==> src/rtl/control_sequencer_if.sv <==
`default_nettype none
// ============================================================================
//  Module      : control_sequencer_if
//  Description : Run/memory handshake, IR contents and datapath Bus control
//                lines between the hardwired control unit and the datapath.
//  Revision    : 1.0  initial release
// ============================================================================
interface control_sequencer_if #(
   parameter int OPW  = 5,
   parameter int REGW = 4
);
   logic            run;
   logic            mem_ready;
   logic [31:0]     ir;

   logic            PCout, MARin, IncPC, PCin, read, MDRin, MDRout, IRin, Yin;
   logic            Zlowin, Zhighin, Zlowout, Zhighout, LOin, HIin;
   logic            rout_en;
   logic [REGW-1:0] rout_sel;
   logic            rin_en;
   logic [REGW-1:0] rin_sel;
   logic [OPW-1:0]  ALU;
   logic            busy;
   logic            halted;

   // Control unit side
   modport master (
      input  run, mem_ready, ir,
      output PCout, MARin, IncPC, PCin, read, MDRin, MDRout, IRin, Yin,
      output Zlowin, Zhighin, Zlowout, Zhighout, LOin, HIin,
      output rout_en, rout_sel, rin_en, rin_sel, ALU, busy, halted
   );

   // Datapath side
   modport slave (
      output run, mem_ready, ir,
      input  PCout, MARin, IncPC, PCin, read, MDRin, MDRout, IRin, Yin,
      input  Zlowin, Zhighin, Zlowout, Zhighout, LOin, HIin,
      input  rout_en, rout_sel, rin_en, rin_sel, ALU, busy, halted
   );
endinterface
`default_nettype wire

==> src/rtl/control_sequencer.sv <==
`default_nettype none
// ============================================================================
//  Module      : control_sequencer
//  Description : Hardwired Moore control unit. Fetches an instruction, decodes
//                IR and steps the datapath through 3-operand ALU ops or
//                MUL/DIV (result split into LO/HI).
//  Revision    : 1.0  initial release
// ============================================================================
module control_sequencer #(
   parameter int OPW  = 5,
   parameter int REGW = 4
) (
   input  wire                   clock,
   input  wire                   clear,
   control_sequencer_if.master   bus
);

   localparam logic [OPW-1:0] OP_ADD = OPW'(5'b00011);
   localparam logic [OPW-1:0] OP_SUB = OPW'(5'b00100);
   localparam logic [OPW-1:0] OP_AND = OPW'(5'b00101);
   localparam logic [OPW-1:0] OP_OR  = OPW'(5'b00110);
   localparam logic [OPW-1:0] OP_MUL = OPW'(5'b01111);
   localparam logic [OPW-1:0] OP_DIV = OPW'(5'b10000);

   // T1 is split in two so PCin fires only on the first fetch-wait cycle.
   typedef enum logic [3:0] {
      S_IDLE    = 4'd0,
      S_T0      = 4'd1,
      S_T1      = 4'd2,
      S_T1_WAIT = 4'd3,
      S_T2      = 4'd4,
      S_T3      = 4'd5,
      S_T4      = 4'd6,
      S_T5      = 4'd7,
      S_T6      = 4'd8,
      S_HALT    = 4'd9
   } state_t;

   state_t            r_state;
   state_t            w_next;
   logic [OPW-1:0]    w_opcode;
   logic [REGW-1:0]   w_ra, w_rb, w_rc;
   logic              w_is_3op;
   logic              w_is_muldiv;
   logic [OPW-1:0]    w_alu_code;

   assign w_opcode = bus.ir[31 -: OPW];
   assign w_ra     = bus.ir[31-OPW -: REGW];
   assign w_rb     = bus.ir[31-OPW-REGW -: REGW];
   assign w_rc     = bus.ir[31-OPW-2*REGW -: REGW];

   // Opcode classification and ALU function lookup
   always_comb begin
      w_is_3op    = 1'b0;
      w_is_muldiv = 1'b0;
      w_alu_code  = '0;
      case (w_opcode)
         OP_ADD: begin w_is_3op    = 1'b1; w_alu_code = OPW'(5'b00011); end
         OP_SUB: begin w_is_3op    = 1'b1; w_alu_code = OPW'(5'b00100); end
         OP_AND: begin w_is_3op    = 1'b1; w_alu_code = OPW'(5'b00101); end
         OP_OR : begin w_is_3op    = 1'b1; w_alu_code = OPW'(5'b00110); end
         OP_MUL: begin w_is_muldiv = 1'b1; w_alu_code = OPW'(5'b00010); end
         OP_DIV: begin w_is_muldiv = 1'b1; w_alu_code = OPW'(5'b00001); end
         default: ;
      endcase
   end

   // State register; clear overrides everything, even mid-instruction
   always_ff @(posedge clock) begin
      if (clear)
         r_state <= S_IDLE;
      else
         r_state <= w_next;
   end

   // Next-state and Moore output decode
   always_comb begin
      w_next       = r_state;
      bus.PCout    = 1'b0;
      bus.MARin    = 1'b0;
      bus.IncPC    = 1'b0;
      bus.PCin     = 1'b0;
      bus.read     = 1'b0;
      bus.MDRin    = 1'b0;
      bus.MDRout   = 1'b0;
      bus.IRin     = 1'b0;
      bus.Yin      = 1'b0;
      bus.Zlowin   = 1'b0;
      bus.Zhighin  = 1'b0;
      bus.Zlowout  = 1'b0;
      bus.Zhighout = 1'b0;
      bus.LOin     = 1'b0;
      bus.HIin     = 1'b0;
      bus.rout_en  = 1'b0;
      bus.rout_sel = '0;
      bus.rin_en   = 1'b0;
      bus.rin_sel  = '0;
      bus.ALU      = '0;
      bus.busy     = (r_state != S_IDLE) && (r_state != S_HALT);
      bus.halted   = (r_state == S_HALT);

      case (r_state)
         S_IDLE: begin
            if (bus.run)
               w_next = S_T0;
         end
         S_T0: begin
            bus.PCout  = 1'b1;
            bus.MARin  = 1'b1;
            bus.IncPC  = 1'b1;
            bus.Zlowin = 1'b1;
            w_next     = S_T1;
         end
         S_T1, S_T1_WAIT: begin
            bus.Zlowout = 1'b1;
            bus.PCin    = (r_state == S_T1);
            bus.read    = 1'b1;
            bus.MDRin   = 1'b1;
            w_next      = bus.mem_ready ? S_T2 : S_T1_WAIT;
         end
         S_T2: begin
            bus.MDRout = 1'b1;
            bus.IRin   = 1'b1;
            w_next     = S_T3;
         end
         S_T3: begin
            if (w_is_3op || w_is_muldiv) begin
               bus.rout_en  = 1'b1;
               bus.rout_sel = w_is_3op ? w_rb : w_ra;
               bus.Yin      = 1'b1;
               w_next       = S_T4;
            end else begin
               w_next       = S_HALT;
            end
         end
         S_T4: begin
            bus.rout_en  = 1'b1;
            bus.rout_sel = w_is_3op ? w_rc : w_rb;
            bus.ALU      = w_alu_code;
            bus.Zlowin   = 1'b1;
            bus.Zhighin  = 1'b1;
            w_next       = S_T5;
         end
         S_T5: begin
            bus.Zlowout = 1'b1;
            if (w_is_3op) begin
               bus.rin_en  = 1'b1;
               bus.rin_sel = w_ra;
               w_next      = bus.run ? S_T0 : S_IDLE;
            end else begin
               bus.LOin    = 1'b1;
               w_next      = S_T6;
            end
         end
         S_T6: begin
            bus.Zhighout = 1'b1;
            bus.HIin     = 1'b1;
            w_next       = bus.run ? S_T0 : S_IDLE;
         end
         S_HALT: begin
            w_next = S_HALT;
         end
         default: begin
            w_next = S_IDLE;
         end
      endcase
   end

endmodule
`default_nettype wire

==> src/flat_wrapper.sv <==
// flat-port wrapper written by rule: the top's interface ports become plain ports
module control_sequencer_flat 
#(
   parameter int OPW  = 5,
   parameter int REGW = 4
)
  (clock, clear, bus_run, bus_mem_ready, bus_ir, bus_PCout, bus_MARin, bus_IncPC, bus_PCin, bus_read, bus_MDRin, bus_MDRout, bus_IRin, bus_Yin, bus_Zlowin, bus_Zhighin, bus_Zlowout, bus_Zhighout, bus_LOin, bus_HIin, bus_rout_en, bus_rout_sel, bus_rin_en, bus_rin_sel, bus_ALU, bus_busy, bus_halted);
  control_sequencer_if #(.OPW(OPW), .REGW(REGW)) bus_i ();
  input  wire clock;
  input  wire clear;
  input wire logic [$bits(bus_i.run)-1:0] bus_run;
  input wire logic [$bits(bus_i.mem_ready)-1:0] bus_mem_ready;
  input wire logic [$bits(bus_i.ir)-1:0] bus_ir;
  output wire logic [$bits(bus_i.PCout)-1:0] bus_PCout;
  output wire logic [$bits(bus_i.MARin)-1:0] bus_MARin;
  output wire logic [$bits(bus_i.IncPC)-1:0] bus_IncPC;
  output wire logic [$bits(bus_i.PCin)-1:0] bus_PCin;
  output wire logic [$bits(bus_i.read)-1:0] bus_read;
  output wire logic [$bits(bus_i.MDRin)-1:0] bus_MDRin;
  output wire logic [$bits(bus_i.MDRout)-1:0] bus_MDRout;
  output wire logic [$bits(bus_i.IRin)-1:0] bus_IRin;
  output wire logic [$bits(bus_i.Yin)-1:0] bus_Yin;
  output wire logic [$bits(bus_i.Zlowin)-1:0] bus_Zlowin;
  output wire logic [$bits(bus_i.Zhighin)-1:0] bus_Zhighin;
  output wire logic [$bits(bus_i.Zlowout)-1:0] bus_Zlowout;
  output wire logic [$bits(bus_i.Zhighout)-1:0] bus_Zhighout;
  output wire logic [$bits(bus_i.LOin)-1:0] bus_LOin;
  output wire logic [$bits(bus_i.HIin)-1:0] bus_HIin;
  output wire logic [$bits(bus_i.rout_en)-1:0] bus_rout_en;
  output wire logic [$bits(bus_i.rout_sel)-1:0] bus_rout_sel;
  output wire logic [$bits(bus_i.rin_en)-1:0] bus_rin_en;
  output wire logic [$bits(bus_i.rin_sel)-1:0] bus_rin_sel;
  output wire logic [$bits(bus_i.ALU)-1:0] bus_ALU;
  output wire logic [$bits(bus_i.busy)-1:0] bus_busy;
  output wire logic [$bits(bus_i.halted)-1:0] bus_halted;
  assign bus_i.run = bus_run;
  assign bus_i.mem_ready = bus_mem_ready;
  assign bus_i.ir = bus_ir;
  assign bus_PCout = bus_i.PCout;
  assign bus_MARin = bus_i.MARin;
  assign bus_IncPC = bus_i.IncPC;
  assign bus_PCin = bus_i.PCin;
  assign bus_read = bus_i.read;
  assign bus_MDRin = bus_i.MDRin;
  assign bus_MDRout = bus_i.MDRout;
  assign bus_IRin = bus_i.IRin;
  assign bus_Yin = bus_i.Yin;
  assign bus_Zlowin = bus_i.Zlowin;
  assign bus_Zhighin = bus_i.Zhighin;
  assign bus_Zlowout = bus_i.Zlowout;
  assign bus_Zhighout = bus_i.Zhighout;
  assign bus_LOin = bus_i.LOin;
  assign bus_HIin = bus_i.HIin;
  assign bus_rout_en = bus_i.rout_en;
  assign bus_rout_sel = bus_i.rout_sel;
  assign bus_rin_en = bus_i.rin_en;
  assign bus_rin_sel = bus_i.rin_sel;
  assign bus_ALU = bus_i.ALU;
  assign bus_busy = bus_i.busy;
  assign bus_halted = bus_i.halted;
  control_sequencer #(.OPW(OPW), .REGW(REGW)) u_core (.clock(clock), .clear(clear), .bus(bus_i));
endmodule
==> config.mk <==
export PLATFORM = ihp-sg13g2
export DESIGN_NAME = control_sequencer_flat
export DESIGN_NICKNAME = d
export VERILOG_FILES = /design/src/rtl/control_sequencer_if.sv /design/src/rtl/control_sequencer.sv /design/src/flat_wrapper.sv
export SDC_FILE = /design/constraint.sdc
export NUM_CORES = 1
export LEC_CHECK = 0
export ABC_AREA = 0
export BUFFER_PORTS_ARGS = -buffer_cell sg13g2_buf_2
export CAP_MARGIN = 20
export CORE_MARGIN = 20
export CORE_UTILIZATION = 30
export CTS_CLUSTER_DIAMETER = 40
export DETAILED_ROUTE_END_ITERATION = 6
export PLACE_DENSITY = 0.7
export SYNTH_ARGS = -nofsm -noshare
export SYNTH_HDL_FRONTEND = slang
export SYNTH_SLANG_ARGS = --single-unit
==> constraint.sdc <==
create_clock -name clock -period 1.9 [get_ports clock]
set_input_delay 0.285 -clock clock [delete_from_list [all_inputs] [get_ports clock]]
set_output_delay 0.285 -clock clock [all_outputs]
set_load 0.05 [all_outputs]
After elaboration in Yosys (flattened, before gate mapping)
Index checks and enable logic that the tools add are counted.

Bits in registers: 4. Input port bits: 36. Output and inout bits: 32. Word-level logic and storage cells: 58.

Equality and inequality tests: 17. Mux-type cells: 31. Reduce and logical (&&, ||, !) cells: 9.

Operators with widths (number): one-hot mux 4 bit (9 select lines) (1); 2-to-1 mux 4 bit (8); one-hot mux 3 bit (6 select lines) (1); 2-to-1 mux 1 bit (17); == test 4 x 3 -> 1 bit, second input constant (4); == test 5 x 3 -> 1 bit, second input constant (3); == test 4 x 2 -> 1 bit, second input constant (2); == test 4 bit, second input constant (2); one-hot mux 4 bit (2 select lines) (1); 2-to-1 mux 3 bit (2); OR reduction 2 bit (3); == test 5 x 2 -> 1 bit, second input constant (1); == test 5 x 4 -> 1 bit, second input constant (1); == test 5 bit, second input constant (1); == test 4 x 1 -> 1 bit, second input constant (1); logical NOT 4 bit (1); != test 4 bit, second input constant (1); nonzero test 4 bit (1); OR reduction 4 bit (1); OR reduction 3 bit (1); != test 2 bit, second input constant (1); one-hot mux 1 bit (2 select lines) (1); logical AND 1 bit (1); logical OR 1 bit (1).

Longest topological paths before layout
Depth in word-level cells: 6. Depth in mapped cells: 6. Depth with buffers taken out: 5.

Least setup slack after synthesis
Ideal clock, no wire load.

Kind: flip-flop to output port. Start: register u_core.r_state[3]. End: output bus_ALU[2]. Arrival: 1.410 ns. Required time: 1.615 ns. Path slack: 0.205 ns. Stages on the path, launching flop included: 7. Buffers on the path: 1. Cells stage by stage: dfrbpq_1 -> buf_1 -> nor2_2 -> nand3_1 -> inv_1 -> nand2_1 -> nor3_1.

Cells in the longest elaborated chain, start to end: 2.

Ends and longest elaborated chain: from (decl) (line control_sequencer.sv:39) `state_t r_state;`; from (signal assigned) (line control_sequencer.sv:73) `r_state <= w_next;`; == test 4 x 3 -> 1 bit (line control_sequencer.sv:102) `case (r_state)`; 2-to-1 mux 3 bit (line control_sequencer.sv:102); to (decl) (line flat_wrapper.sv:33) `output wire logic [$bits(bus_i.ALU)-1:0] bus_ALU;`.

Every way passes these cells.

Final worst setup path
Start: input bus_ir[27]. End: output bus_rout_sel[1].

Cells in the longest elaborated chain, start to end: 6. Elaborated cells between the ends (all ways): 15. Those cells by class: eq/ne (6); mux (6); reduce/logical (3).

Ends and longest elaborated chain: from (decl) (line flat_wrapper.sv:13) `input wire logic [$bits(bus_i.ir)-1:0] bus_ir;`; == test 5 x 2 -> 1 bit (tied with other cells) (line control_sequencer.sv:57) `case (w_opcode)`; OR reduction 4 bit (no source line) or OR reduction 2 bit (tied branches); 2-to-1 mux 1 bit (line control_sequencer.sv:57); 2-to-1 mux 4 bit or logical OR 1 bit (tied branches) (line control_sequencer.sv:129, control_sequencer.sv:127); 2-to-1 mux 4 bit (line control_sequencer.sv:127) `if (w_is_3op || w_is_muldiv) begin`; one-hot mux 4 bit (2 select lines) (*) (line control_sequencer.sv:102); to (decl) (line flat_wrapper.sv:30) `output wire logic [$bits(bus_i.rout_sel)-1:0] bus_rout_sel;`.

Every way passes the cells marked *; elsewhere a longest branch is shown, timed or not.

==> results.cfg <==
[status]
outcome = finished, final reports clean

[global_route]
antenna_found_initial = 0
grt_pass1_wl_um = 5740
grt_use_total_pct = 4.63
grt_max_degree = 9
grt_pass1_vias = 915
overflow = 0

[clock_tree]
cts_root_buf = buf_2
cts_setup_buffers = 0
cts_tree = built
htreeDepth = 1
cts_sinks = 4
hold_buffers = 0
clock_path_buffers = 2
clk_pin_slew_ns = 0.03
insertion_delay_ns = 0.13
cts_made_buffers = 3
cts_resized = 0

[route]
drc = 0
vias = 904
dr.first_iter.drc_count = 49
post_drt_wl_per_cell_um = 22.0
first_pass_iters = 4
wl_metal3_um = 1510
via_per_inst = 5.26
dr_wl_metal4_um = 48
top_layer_used = Metal4
wl_um = 3790
wl_metal2_um = 2230
antenna_left = 0

[sta]
finalSetupTns_ns = 0
hold_viol = 0
worst_slew_pin_slew_ns = 0.233
drv_fanout = 0
skew_ns = 0.000236
fmax_mhz = 617
maxSlewHeadroom_pct = 90.7
period_share_pct = 85.2
finalSetupViolCount = 0
fin_ws_ns = 0.280
drv_slew = 0
grt_setup_unrepaired = no
fin_crit_ns = 1.62

[synthesis]
synth_common_cells = inv_1 (12), nor2_1 (12), o21ai_1 (11)
ys_types = 34
ys.flop_type = dfrbpq_1
synthCells = 122
synth_area_leaders = dfrbpq_1 (15%), o21ai_1 (7.7%), nor2_1 (6.7%)
synth_comb_area_leader = simple AND/OR/NAND/NOR gates
synth-seq-area-share_pct = 15.1
synth-compound-area-share_pct = 21.7
yosys.area.top_type_share_pct = 15.1
synth.cell_area_um2 = 1300
synthSimpleGateAreaFrac_pct = 41.7
syn_area_per_cell_um2 = 10.6
synthMuxAreaShare_pct = 4.34
synth_top_cell_by_area = dfrbpq_1
ys_seq_elements = 4
synth_xor_area_share_pct = 2.24
ys_warn_count = 1

[finish]
regMostFlops = u_core.r_state
largest_reg_flops = 4
biggestRegsByFlops = u_core.r_state: 4 flops
area_delta_synth_final_pct = 34.4
fin_area_um2 = 1740
stdcell_count = 172
final_layout_size_suffix_gt1_share_pct = 34.3
antennaDiodeCount = 0
final_net_count = 210

[critical_path]
arrival_ns = 1.33
reg2reg_to = u_core.r_state[2]$_SDFFE_PP0P_
critPathMaxFanout = 7
worst_setup_path_end_kind = output port
timing.rr.start = u_core.r_state[1]$_SDFFE_PP0P_
crit_type = input port to output port
reg2reg_slack_ns = 0.84
crit_required_ns = 1.62
cp-start-kind = input port
reg2reg_depth = 6

[pwr]
leakagePower_nw = 146
ir_worst_vdd_uv = 1050
cellPowerDensity_nw_per_um2 = 200

[die]
nWellTaps = 0
dieWidth_um = 106
num_io_pins = 68
die_h_um = 106
core_um2 = 3950
dieArea_um2 = 11200
row_count = 16
start_util_pct = 32.9

[place]
io_buffers = 50
place_inst = 169
finalWeightedCongestion = 0.508
dp_hpwl_um = 3340
place_ws_ns = 0.290
place_area_um2 = 1720

[run]
maxCapViolations = 0

[worst_hold_path]
hold_depth = 2
hold_class = input port to flop
hold_end = u_core.r_state[0]$_SDFFE_PP0P_
hp-start = clear
[power by group]
| part | switching (mW) | internal [mW] |
|---|---|---|
| Combinational | 0.114 | 0.0566 |
| Clock | 0.0193 | 0.0307 |
| Sequential | 0.00527 | 0.122 |
| Total | 0.138 | 0.210 |
[worst max path at each step]
stage                            endpoint                      startpoint  cells past startpoint
after floorplan                bus_ALU[2]  u_core.r_state[3]$_SDFFE_PP0P_                      6
after global placement    bus_rout_sel[1]                      bus_ir[27]                      7
after detailed placement  bus_rout_sel[2]                      bus_ir[27]                      7
after CTS                 bus_rout_sel[2]                      bus_ir[27]                      7
after global routing      bus_rout_sel[2]                      bus_ir[27]                      7
final                     bus_rout_sel[1]                      bus_ir[27]                      7
[layout by cell type (no fill, tap or decap), drive strengths merged, types with 3 or more instances in the layout]
master and count:
and2 8, nor2 13, nand2 3, nand2b 7, tiehi 4, or2 4
o21ai 11, dfrbpq 4, a22oi 7, mux2 3, a21oi 5, inv 12
buf 60, nand3 4, nor3 8, nor2b 3
[layer usage]
metal / GRT usage (%) / vias up
Metal2: 13.2 / 391
Metal1: - / 502
Metal3: 6.28 / 11
Metal4: 0 / 0
Metal5: 0 / -
[cell families after synthesis]
logic type	after synthesis
AOI/OAI and AO/OA	27
xor gates and xnor gates	2
buffers and inverters	26
DFF	4
muxes	3
other	2
and+or+nand+nor	58
[layout make-up]
cell class                      instances  area [um2]
Clock buffer                            3        27.2
Fill cell                             259        2200
Inverter                               12        65.3
Multi-Input combinational cell         90         907
Sequential cell                         4         196
Tie cell                                6        43.5
Timing Repair Buffer                   57         504
[worst max-delay path, stage by stage]
cell and delay, ns:
buf_2 0.09, and2_1 0.16, mux2_2 0.22, nor2_1 0.10, mux2_1 0.22, o21ai_1 0.10, buf_2 0.17
[through the flow]
step / hold slack, ns / util, % / total power, mW
after floorplan: 0.341 / - / 0.251
after global placement: 0.412 / 43.5 / 0.294
after detailed placement: 0.417 / 43.5 / 0.298
after CTS: 0.293 / 44.2 / 0.349
after global routing: 0.297 / 44.2 / 0.367
final: 0.297 / 44.2 / 0.348
No activity file was read; power rests on OpenSTA's default activity.
